**config.mk**
```make
export PLATFORM = ihp-sg13g2
export DESIGN_NAME = count_seq_monitor
export DESIGN_NICKNAME = d
export VERILOG_FILES = /design/src/rtl/count_seq_monitor.sv
export SDC_FILE = /design/constraint.sdc
export NUM_CORES = 1
export LEC_CHECK = 0
export BUFFER_PORTS_ARGS = -buffer_cell sg13g2_buf_4
export CORE_AREA = 25 25 88 91
export CTS_BUF_LIST = sg13g2_buf_8
export DETAILED_ROUTE_END_ITERATION = 7
export DIE_AREA = 0 0 113 116
export GPL_TIMING_DRIVEN = 0
export MAX_ROUTING_LAYER = Metal4
export PLACE_DENSITY = 0.72
export SYNTH_ARGS = -nofsm -noshare
export SYNTH_HDL_FRONTEND = slang
export SYNTH_SLANG_ARGS = --single-unit
export TNS_END_PERCENT = 10
```
**constraint.sdc**
```tcl
create_clock -name clk -period 1.01 [get_ports clk]
set_input_delay 0.0505 -clock clk [delete_from_list [all_inputs] [get_ports clk]]
set_output_delay 0.0505 -clock clk [all_outputs]
set_load 0.05 [all_outputs]
```
**src/rtl/count_seq_monitor.sv**
```systemverilog
// Watches a free-running 2-bit counter, locks onto its 0-1-2-3 sequence and
// reports wraps and sequence violations with registered pulses and counters.
module count_seq_monitor #(
    parameter int WRAP_W = 8
) (
    input  logic              clk,
    input  logic              reset,
    input  logic [1:0]        q_in,
    input  logic              cnt_rst,
    output logic              locked,
    output logic              wrap_pulse,
    output logic [WRAP_W-1:0] wrap_count,
    output logic              seq_err,
    output logic [3:0]        err_count
);

    typedef enum logic [1:0] {
        IDLE   = 2'd0,
        SYNC   = 2'd1,
        LOCKED = 2'd2
    } state_t;

    state_t     state;
    state_t     next_state;
    logic [1:0] prev;
    logic [1:0] prev_inc;
    logic       step_ok;
    logic       wrap_hit;
    logic       err_hit;

    assign prev_inc = prev + 2'd1;
    assign step_ok  = (q_in == prev_inc);

    // NOTE: sequential state uses non-blocking assignments so every flop
    // samples the pre-edge values, regardless of process ordering.
    always_ff @(posedge clk or posedge reset) begin
        if (reset) begin
            state <= IDLE;
        end else begin
            state <= next_state;
        end
    end

    // NOTE: default assignment first, so no path leaves next_state unassigned
    // and no latch is inferred.
    always_comb begin
        next_state = state;
        if (cnt_rst) begin
            next_state = IDLE;
        end else begin
            unique case (state)
                IDLE:    next_state = SYNC;
                SYNC:    next_state = step_ok ? LOCKED : SYNC;
                LOCKED:  next_state = step_ok ? LOCKED : SYNC;
                default: next_state = IDLE;
            endcase
        end
    end

    // A 3->0 step is itself a legal increment, so wraps and errors are exclusive.
    always_comb begin
        wrap_hit = 1'b0;
        err_hit  = 1'b0;
        if (!cnt_rst && state == LOCKED) begin
            wrap_hit = step_ok && (prev == 2'd3);
            err_hit  = !step_ok;
        end
    end

    always_ff @(posedge clk or posedge reset) begin
        if (reset) begin
            prev       <= 2'd0;
            locked     <= 1'b0;
            wrap_pulse <= 1'b0;
            seq_err    <= 1'b0;
            wrap_count <= '0;
            err_count  <= 4'd0;
        end else begin
            locked     <= (next_state == LOCKED);
            wrap_pulse <= wrap_hit;
            seq_err    <= err_hit;
            if (!cnt_rst) begin
                prev <= q_in;
            end
            if (wrap_hit) begin
                wrap_count <= wrap_count + WRAP_W'(1);
            end
            if (err_hit && err_count != 4'hF) begin
                err_count <= err_count + 4'd1;
            end
        end
    end

endmodule

```
==> results of run 1 <==
[final cells by class]
class	instances	area, µm²	area share [%]
Inverter	4	21.77	1.143
Clock buffer	5	117.9	6.190
Sequential cell	18	885.4	46.48
Timing Repair Buffer	27	335.7	17.62
Clock inverter	3	16.33	0.8571
Multi-Input combinational cell	44	528.0	27.71
[kinds of logic (layout without fill, tap and decap cells)]
family | Yosys count | count (layout) | share of synthesized area, %
simple gates | 24 | 24 | 16.39
flops | 18 | 18 | 61.75
xor+xnor | 10 | 10 | 10.17
mux | 6 | 6 | 7.624
compound gates | 4 | 4 | 2.541
buf+inv | 4 | 39 | 1.525
[Yosys cell counts]
| cell type | instances |
|---|---|
| nand2b_1 | 2 |
| xor2_1 | 1 |
| nor4_2 | 1 |
| and4_1 | 1 |
| nor2_1 | 3 |
| dfrbpq_1 | 18 |
| mux2_1 | 6 |
| nand2b_2 | 2 |
| xnor2_1 | 9 |
| o21ai_1 | 3 |
| nand4_1 | 3 |
| inv_1 | 4 |
| nand3_1 | 3 |
| nor3_1 | 1 |
| nand2_1 | 7 |
| and2_1 | 1 |
| a21oi_1 | 1 |
[power groups by stage]
stage / Clock (mW) / Sequential (mW) / Combinational (mW)
final: 0.571 / 1.07 / 0.196
after global routing: 0.604 / 1.07 / 0.210
after CTS: 0.578 / 1.06 / 0.198
after detailed placement: 0 / 1.07 / 0.197
after global placement: 0 / 1.07 / 0.193
after floorplan: 0 / 1.12 / 0.0620
[per-stage QoR]
stage	hold slack (ns)	util, %	instance area, µm²	total power, mW
detailed placement	0.2176	43.08	1727	1.268
CTS	0.06860	46.65	1871	1.839
global placement	0.2145	42.53	1706	1.261
finish	0.07199	47.51	1905	1.833
floorplan	0.1064	-	1430	1.186
global route	0.08093	47.51	1905	1.884
[repair_timing]
| action | 4_1_cts | 5_1_grt |
|---|---|---|
| pin swaps | 1 | 4 |
| gates resized for setup | 1 | 2 |
| endpoints found under the setup margin | 6 | 4 |
| endpoints found under the hold margin | 0 | 0 |
| setup buffers | 1 | 4 |
[worst register-to-register path, stage by stage, from the launching register on]
cell and delay, ns:
dfrbpq_2 0.19, nand2b_2 0.12, nor4_2 0.17, buf_2 0.15, nand4_1 0.12, xnor2_1 0.12
[per-layer routing]
metal | wire length (µm) | vias to the layer above
Metal1 | - | 309
Metal2 | 1442 | 253
Metal3 | 1021 | 0
Metal4 | 0 | 0
Metal5 | 0 | -
[final timing paths]
| kind | start | end | slack [ns] | depth (start not counted) |
|---|---|---|---|---|
| min in group asynchronous | reset | wrap_pulse$_DFF_PP0_ | 0.16 | 2 |
| worst min register to register | wrap_count[7]$_DFFE_PP0P_ | wrap_count[7]$_DFFE_PP0P_ | 0.28 | 1 |
| worst max-delay path | state[0]$_DFF_PP0_ | wrap_count[7]$_DFFE_PP0P_ | 0.02 | 5 |
| worst min-delay path | cnt_rst | state[0]$_DFF_PP0_ | 0.07 | 2 |
| worst max register to register | state[0]$_DFF_PP0_ | wrap_count[7]$_DFFE_PP0P_ | 0.02 | 5 |
| max in group asynchronous | reset | wrap_count[2]$_DFFE_PP0P_ | 0.55 | 3 |
[flip-flops by register name (all words and copies together), names as in the netlist]
| signal | cells |
|---|---|
| wrap_count | 8 |
| err_count | 4 |
| prev | 2 |
| locked | 1 |
| seq_err | 1 |
| state | 1 |
| wrap_pulse | 1 |
==> results.ini, run 1 <==
[floorplanning]
core_area_um2=4010
initial_core_util_pct=35.61
num_io_pins=20
fp.dieW_um=113
die_h_um=116
dieArea_um2=13110
rows=17
nWellTaps=0

[finish]
layout-drive-gt1-share_pct=30.69
layout_commonest_cell=buf_4
diodes=0
area_growth_pct=33.42
fin_cells=101
fin_nets=105
layout_common_cells=buf_4 (19), dfrbpq_1 (16), xnor2_1 (9)
fill_cells=233

[detailed_routing]
routed_wl_um=2463
drtIter0Drc=23
avgRoutedWirePerCell_um=24.39
antenna_left=0
remaining_drc_errors=0
avgViaCountPerCell=5.564
dr.pass1.iters=3
vias=562

[logic_synthesis]
netlist_area_um2=1428
synth_cells=66
syn_area_per_cell_um2=21.64
yosysWarningCount=1
syn-num-nets=71
synth-seq-cells=18
yosysTopAreaCellShare_pct=61.75
synth_area_leaders=dfrbpq_1 (62%), xnor2_1 (9.1%), mux2_1 (7.6%), nand2_1 (3.6%), nand4_1 (2.3%)
seq_area_frac_synth_pct=61.75
yosysUniqueCellTypes=17
yosysTopAreaCell=dfrbpq_1

[timing]
max-slew-margin-rel_pct=91.04
rsz0062_at_grt=yes
post-route-period-util_pct=97.63
worst_slew_pin_slew_ns=0.2248
hold_viol_final=0
final-setup-viol-count=0
fin_ws_ns=0.02397
maxSlewViolCount=0
finClkSkew_ns=0.004249
fanout_violations=0
period_needed_ns=0.9860
fin_setup_tns_ns=0
fmax_mhz=1014

[global_routing]
grtUsagemetal2_pct=8.052
gr-usage-metal3_pct=3.835
top_usage_layer=Metal2
grt_start_max_net_pins=9
antenna_found_initial=0
grt_pass1_wl_um=3787
use_metal4_pct=0
grt_pass1_vias=572
gr-total-overflow=0
grt_usage_pct=3.952

[pwr]
comb_power_share_pct=10.7
p_clk_share_pct=31.2
p_leak_nw=144.8
ir_drop_mv=7.316
seqPwrFrac_pct=58.1
p_sw_uw=347.6
intPower_mw=1.485
swShare_pct=18.96
p_per_area_nw_per_um2=962.1

[critical_path]
cp.buffers_inverters=1
critPathMaxFanout=7
critPathKind=flip-flop to flip-flop
path_cells=nand2b_2, nor4_2, buf_2, nand4_1, xnor2_1
cp-end-kind=flip-flop
critPathSlowestCell=dfrbpq_2
cp-start-kind=flip-flop
cp.required_ns=1.03
cpPeakStageDelay_ns=0.19
cp_top_family=simple AND/OR/NAND/NOR gates
worstPathArrival_ns=1.01

[clock_network]
cts_max_path_buffers=2
clock_latency_ns=0.14
cts_buffers=5
clk_pin_slew_ns=0.03
root_buffer=buf_8
htree_levels=2
cts_tree=built
holdBufCountCts=0
clkSinkCount=18

[run_status]
status=completed

[place]
pre_cts_ws_ns=-0.09227
dp.cells=88
post-dp-hpwl_um=1873
finalWeightedCongestion=0.6121
port_buffers=19

[run]
cap_violations=0

[min_path]
min_path_type=primary input to flip-flop

(Power assumes the default switching activity.)
==> run 2, diff against run 1 <==
--- a/config.mk
+++ b/config.mk
@@ -10,9 +10,10 @@
 export CTS_BUF_LIST = sg13g2_buf_8
 export DETAILED_ROUTE_END_ITERATION = 7
 export DIE_AREA = 0 0 113 116
+export GPL_ROUTABILITY_DRIVEN = 0
 export GPL_TIMING_DRIVEN = 0
 export MAX_ROUTING_LAYER = Metal4
-export PLACE_DENSITY = 0.72
+export PLACE_DENSITY = 0.7
 export SYNTH_ARGS = -nofsm -noshare
 export SYNTH_HDL_FRONTEND = slang
 export SYNTH_SLANG_ARGS = --single-unit
==> constraint.sdc (replaced) <==
create_clock -name clk -period 1.2 [get_ports clk]
set_input_delay 0.06 -clock clk [delete_from_list [all_inputs] [get_ports clk]]
set_output_delay 0.06 -clock clk [all_outputs]
set_load 0.05 [all_outputs]
==> run 2 against run 1 <==
Utilization is 1.2 points lower. Routed wire length hardly changed. Fmax is 4.2% lower. Critical path depth stayed put. Largest power group unchanged.
==> results.ini, run 2 (synthesis results as in run 1) <==
[timing]
hold_viol_final=0
fin_setup_tns_ns=0
worst_slew_pin_slew_ns=0.2204
max-slew-margin-rel_pct=91.21
rsz0062_at_grt=no
fmax_mhz=971.3
period_needed_ns=1.030
maxSlewViolCount=0
finClkSkew_ns=0.001804
fanout_violations=0
post-route-period-util_pct=85.80
final-setup-viol-count=0

[critical_path]
cp.buffers_inverters=1
cp-end-kind=flip-flop
critPathMaxFanout=8
cp-start-kind=flip-flop
critPathKind=flip-flop to flip-flop
worst_r2r_endpoint=wrap_count[7]$_DFFE_PP0P_
worstPathArrival_ns=1.05
rr_startpoint=state[0]$_DFF_PP0_
r2r_slack_ns=0.17
rr_worst_depth=5
critPathSlowestCell=dfrbpq_1
path_cells=nand2b_2, nor4_2, buf_2, nand4_1, xnor2_1
cpPeakStageDelay_ns=0.20
cp_top_family=simple AND/OR/NAND/NOR gates
cp.required_ns=1.22

[min_path]
min_to=state[0]$_DFF_PP0_
worstHoldStart=cnt_rst
worstHoldPathCells=2
min_path_type=primary input to flip-flop

[global_routing]
antenna_found_initial=0
grt_usage_pct=4.039
grt_start_max_net_pins=9
grt_pass1_wl_um=3988
gr-total-overflow=0
grt_pass1_vias=601

[clock_network]
cts_buffers=5
cts_max_path_buffers=2
holdBufCountCts=0
cts_tree=built
htree_levels=2
clk_pin_slew_ns=0.03
cts_setup_buffers=0
cts_resized=0
clkSinkCount=18
clock_latency_ns=0.14
root_buffer=buf_8

[floorplanning]
rows=17
fp.dieW_um=113
num_io_pins=20
nWellTaps=0
core_area_um2=4010
initial_core_util_pct=35.61
die_h_um=116
dieArea_um2=13110

[finish]
fin_nets=100
regMostFlops=wrap_count
area_growth_pct=29.99
diodes=0
reg_top3=wrap_count: 8 flops, err_count: 4 flops, prev: 2 flops
layout-drive-gt1-share_pct=29.47
layout_common_cells=buf_4 (19), dfrbpq_1 (18), xnor2_1 (9)
largest_reg_flops=8
layout_commonest_cell=buf_4

[pwr]
comb_power_share_pct=10.6
p_per_area_nw_per_um2=822.0
intPower_mw=1.245
p_leak_nw=148.4
ir_drop_mv=11.10
p_clk_share_pct=30.9
total_power_mw=1.526
seqPwrFrac_pct=58.5
p_sw_uw=281.1
swShare_pct=18.42

[detailed_routing]
dr.pass1.iters=4
remaining_drc_errors=0
avgViaCountPerCell=5.537
avgRoutedWirePerCell_um=25.95
routed_wl_um=2465
vias=526
drtIter0Drc=28
antenna_left=0

[place]
port_buffers=19
post-dp-hpwl_um=1944

[run]
cap_violations=0

[run_status]
status=completed

[run 2: cell type report]
class,count,area (µm²)
fillers,233,2154
clock buffers,5,117.9
clock inverters,2,10.89
inverters,4,21.77
repair buffers,22,299.4
multi-input cells,44,524.4
flip-flops and latches,18,881.8
[run 2: stage by stage]
stage / utilization (%) / std cells / setup WS (ns) / cell area, µm² / hold WS (ns)
2_1_floorplan: - / 66 / 0.05155 / 1428 / 0.1159
3_3_place_gp: 42.49 / 85 / 0.09844 / 1704 / 0.2225
3_5_place_dp: 43.03 / 88 / 0.1076 / 1725 / 0.2290
4_1_cts: 46.24 / 95 / 0.09901 / 1854 / 0.07974
5_1_grt: 46.29 / 95 / 0.05772 / 1856 / 0.08805
6_report: 46.29 / 95 / 0.1704 / 1856 / 0.07899
[run 2: how the worst max path moves through the flow]
stage / startpoint / end / slack, ns / cells after the start
5_1_grt: state[0]$_DFF_PP0_ / wrap_count[7]$_DFFE_PP0P_ / 0.06 / 5
2_1_floorplan: locked$_DFF_PP0_ / wrap_count[3]$_DFFE_PP0P_ / 0.05 / 4
6_report: state[0]$_DFF_PP0_ / wrap_count[7]$_DFFE_PP0P_ / 0.17 / 5
4_1_cts: state[0]$_DFF_PP0_ / wrap_count[7]$_DFFE_PP0P_ / 0.1 / 5
3_5_place_dp: state[0]$_DFF_PP0_ / wrap_count[7]$_DFFE_PP0P_ / 0.11 / 5
3_3_place_gp: state[0]$_DFF_PP0_ / wrap_count[7]$_DFFE_PP0P_ / 0.1 / 4
[run 2: power by group through the flow]
| stage | clock, mW | combinational, mW | sequential, mW |
|---|---|---|---|
| final | 0.471 | 0.161 | 0.893 |
| after global routing | 0.509 | 0.175 | 0.898 |
| after CTS | 0.483 | 0.166 | 0.894 |
| after detailed placement | 0 | 0.165 | 0.900 |
| after global placement | 0 | 0.161 | 0.899 |
| after floorplan | 0 | 0.0522 | 0.945 |
[run 2: per-layer routing]
layer / GRT usage, % / vias up / routed length [µm]
Metal1: - / 300 / -
Metal2: 6.505 / 226 / 1279
Metal3: 5.291 / 0 / 1185
Metal4: 0 / 0 / 0
Metal5: - / - / 0
[run 2: worst register-to-register path: stages, from the launching register on]
cell and delay, ns:
dfrbpq_1 0.20, nand2b_2 0.13, nor4_2 0.15, buf_2 0.16, nand4_1 0.15, xnor2_1 0.12
==> run 3, diff against run 2 <==
--- a/config.mk
+++ b/config.mk
@@ -6,6 +6,8 @@
 export NUM_CORES = 1
 export LEC_CHECK = 0
 export BUFFER_PORTS_ARGS = -buffer_cell sg13g2_buf_4
+export CELL_PAD_IN_SITES_DETAIL_PLACEMENT = 1
+export CELL_PAD_IN_SITES_GLOBAL_PLACEMENT = 1
 export CORE_AREA = 25 25 88 91
 export CTS_BUF_LIST = sg13g2_buf_8
 export DETAILED_ROUTE_END_ITERATION = 7
@@ -13,7 +15,8 @@
 export GPL_ROUTABILITY_DRIVEN = 0
 export GPL_TIMING_DRIVEN = 0
 export MAX_ROUTING_LAYER = Metal4
-export PLACE_DENSITY = 0.7
+export PLACE_DENSITY = 0.81
+export SETUP_SLACK_MARGIN = 0.15
 export SYNTH_ARGS = -nofsm -noshare
 export SYNTH_HDL_FRONTEND = slang
 export SYNTH_SLANG_ARGS = --single-unit
==> run 3 against run 2 <==
Combinational power is 4% higher. Non-clock buffer count is 3 higher. Setup slack better by 0.069 ns. Fmax is 7.2% higher. First-iteration DRC count is 18% higher. Clock skew is 0.00070 ns higher. Critical endpoint is now wrap_count[5]$_DFFE_PP0P_. Count of clock-buffer cells in the layout stayed put. Cell area is 1.9% higher. Power is 0.90% higher. Critical path depth is 1 higher. Critical path type unchanged. Via count is 3.2% higher. Final cell count is 4.2% higher.
==> results.ini, run 3 (synthesis results as in run 1) <==
[critical_path]
critPathSlowestCell=dfrbpq_1
cp-start-kind=flip-flop
cpPeakStageDelay_ns=0.20
cp-end-kind=flip-flop
worstPathArrival_ns=0.98
path_cells=nand2b_2, nor4_2, buf_4, buf_1, nand2_1, xnor2_1
cp.required_ns=1.22
critPathMaxFanout=7
critPathKind=flip-flop to flip-flop

[global_routing]
grt_usage_pct=4.244
gr-total-overflow=0
grt_start_max_net_pins=9
antenna_found_initial=0
grt_pass1_wl_um=4140
grt_pass1_vias=619

[detailed_routing]
remaining_drc_errors=0
routed_wl_um=2596
avgRoutedWirePerCell_um=26.22
wl_metal4_um=0
wl_metal2_um=1425
drtIter0Drc=33
dr.pass1.iters=2
wl_metal3_um=1171
vias=543
antenna_left=0
avgViaCountPerCell=5.485

[place]
port_buffers=19
post-dp-hpwl_um=1915

[min_path]
min_path_type=primary input to flip-flop

[pwr]
ir_drop_mv=3.911
p_per_area_nw_per_um2=814.3
p_leak_nw=138.8

[clock_network]
htree_levels=2
root_buffer=buf_8
clkSinkCount=18
clk_pin_slew_ns=0.03
cts_max_path_buffers=2
cts_tree=built
holdBufCountCts=0
clock_latency_ns=0.14
cts_buffers=5

[timing]
post-route-period-util_pct=80.03
period_needed_ns=0.9603
rsz0062_at_grt=no
fmax_mhz=1041
worst_slew_pin_slew_ns=0.2361
final-setup-viol-count=0
fin_setup_tns_ns=0
max-slew-margin-rel_pct=90.58
fanout_violations=0
whs_ns=0.08069
finClkSkew_ns=0.002509
hold_viol_final=0
maxSlewViolCount=0

[floorplanning]
nWellTaps=0
fp.dieW_um=113
core_area_um2=4010
die_h_um=116
dieArea_um2=13110
num_io_pins=20
rows=17
initial_core_util_pct=35.61

[finish]
largest_reg_flops=8
diodes=0
layout-drive-gt1-share_pct=29.29
regMostFlops=wrap_count
layout_common_cells=buf_4 (20), dfrbpq_1 (17), xnor2_1 (9)
area_growth_pct=32.40
reg_top3=wrap_count: 8 flops, err_count: 4 flops, prev: 2 flops
fin_nets=103
layout_commonest_cell=buf_4
finish.utilization_pct=47.15

[run_status]
status=completed

[run]
cap_violations=0

-- run 3: critical path, delay by kind of cell, from the launching register on --
| kind | cells | cell delay [ns] |
|---|---|---|
| simple gates | 3 | 0.32 |
| flops | 1 | 0.20 |
| buf+inv | 2 | 0.23 |
| xor+xnor | 1 | 0.09 |
-- run 3: per-layer routing --
layer   part of all wire, %  vias to the layer above  GRT usage, %
Metal4                    0                        0             0
Metal3                   45                        0         5.123
Metal5                    0                        -             -
Metal1                    -                      304             -
Metal2                   55                      239         7.384
-- run 3: what timing repair did --
item	4_1_cts	5_1_grt
setup buffers	0	3
gates resized for setup	1	1
endpoints found under the setup margin	2	5
endpoints found under the hold margin	0	0
pin swaps	0	1
-- run 3: report_power, final --
group | internal, mW | switching, mW
Clock | 0.314 | 0.163
Sequential | 0.863 | 0.0339
Combinational | 0.0713 | 0.0952
Total | 1.25 | 0.292
-- run 3: worst paths after layout --
check                                            end  slack [ns]                 startpoint  cells past startpoint
min in group asynchronous       wrap_pulse$_DFF_PP0_        0.17                      reset                      2
max                        wrap_count[5]$_DFFE_PP0P_        0.24         state[0]$_DFF_PP0_                      6
min reg2reg                wrap_count[7]$_DFFE_PP0P_        0.28  wrap_count[7]$_DFFE_PP0P_                      1
max in group asynchronous  wrap_count[3]$_DFFE_PP0P_        0.72                      reset                      3
min                               state[0]$_DFF_PP0_        0.08                    cnt_rst                      2
max reg2reg                wrap_count[5]$_DFFE_PP0P_        0.24         state[0]$_DFF_PP0_                      6
-- run 3: layout make-up --
class                   instances  area (µm²)
fillers                       256        2119
clock buffers                   5       117.9
inverters                       4       21.77
flip-flops and latches         18       883.6
repair buffers                 25       326.6
clock inverters                 3       16.33
multi-input cells              44       524.4
-- run 3: through the flow --
stage	area, µm²	setup WS (ns)	total power, mW	cells
2_1_floorplan	1430	0.1538	0.9982	66
3_3_place_gp	1706	0.09105	1.061	85
3_5_place_dp	1727	0.1273	1.068	88
4_1_cts	1863	0.1642	1.554	96
5_1_grt	1891	0.1563	1.600	99
6_report	1891	0.2397	1.540	99
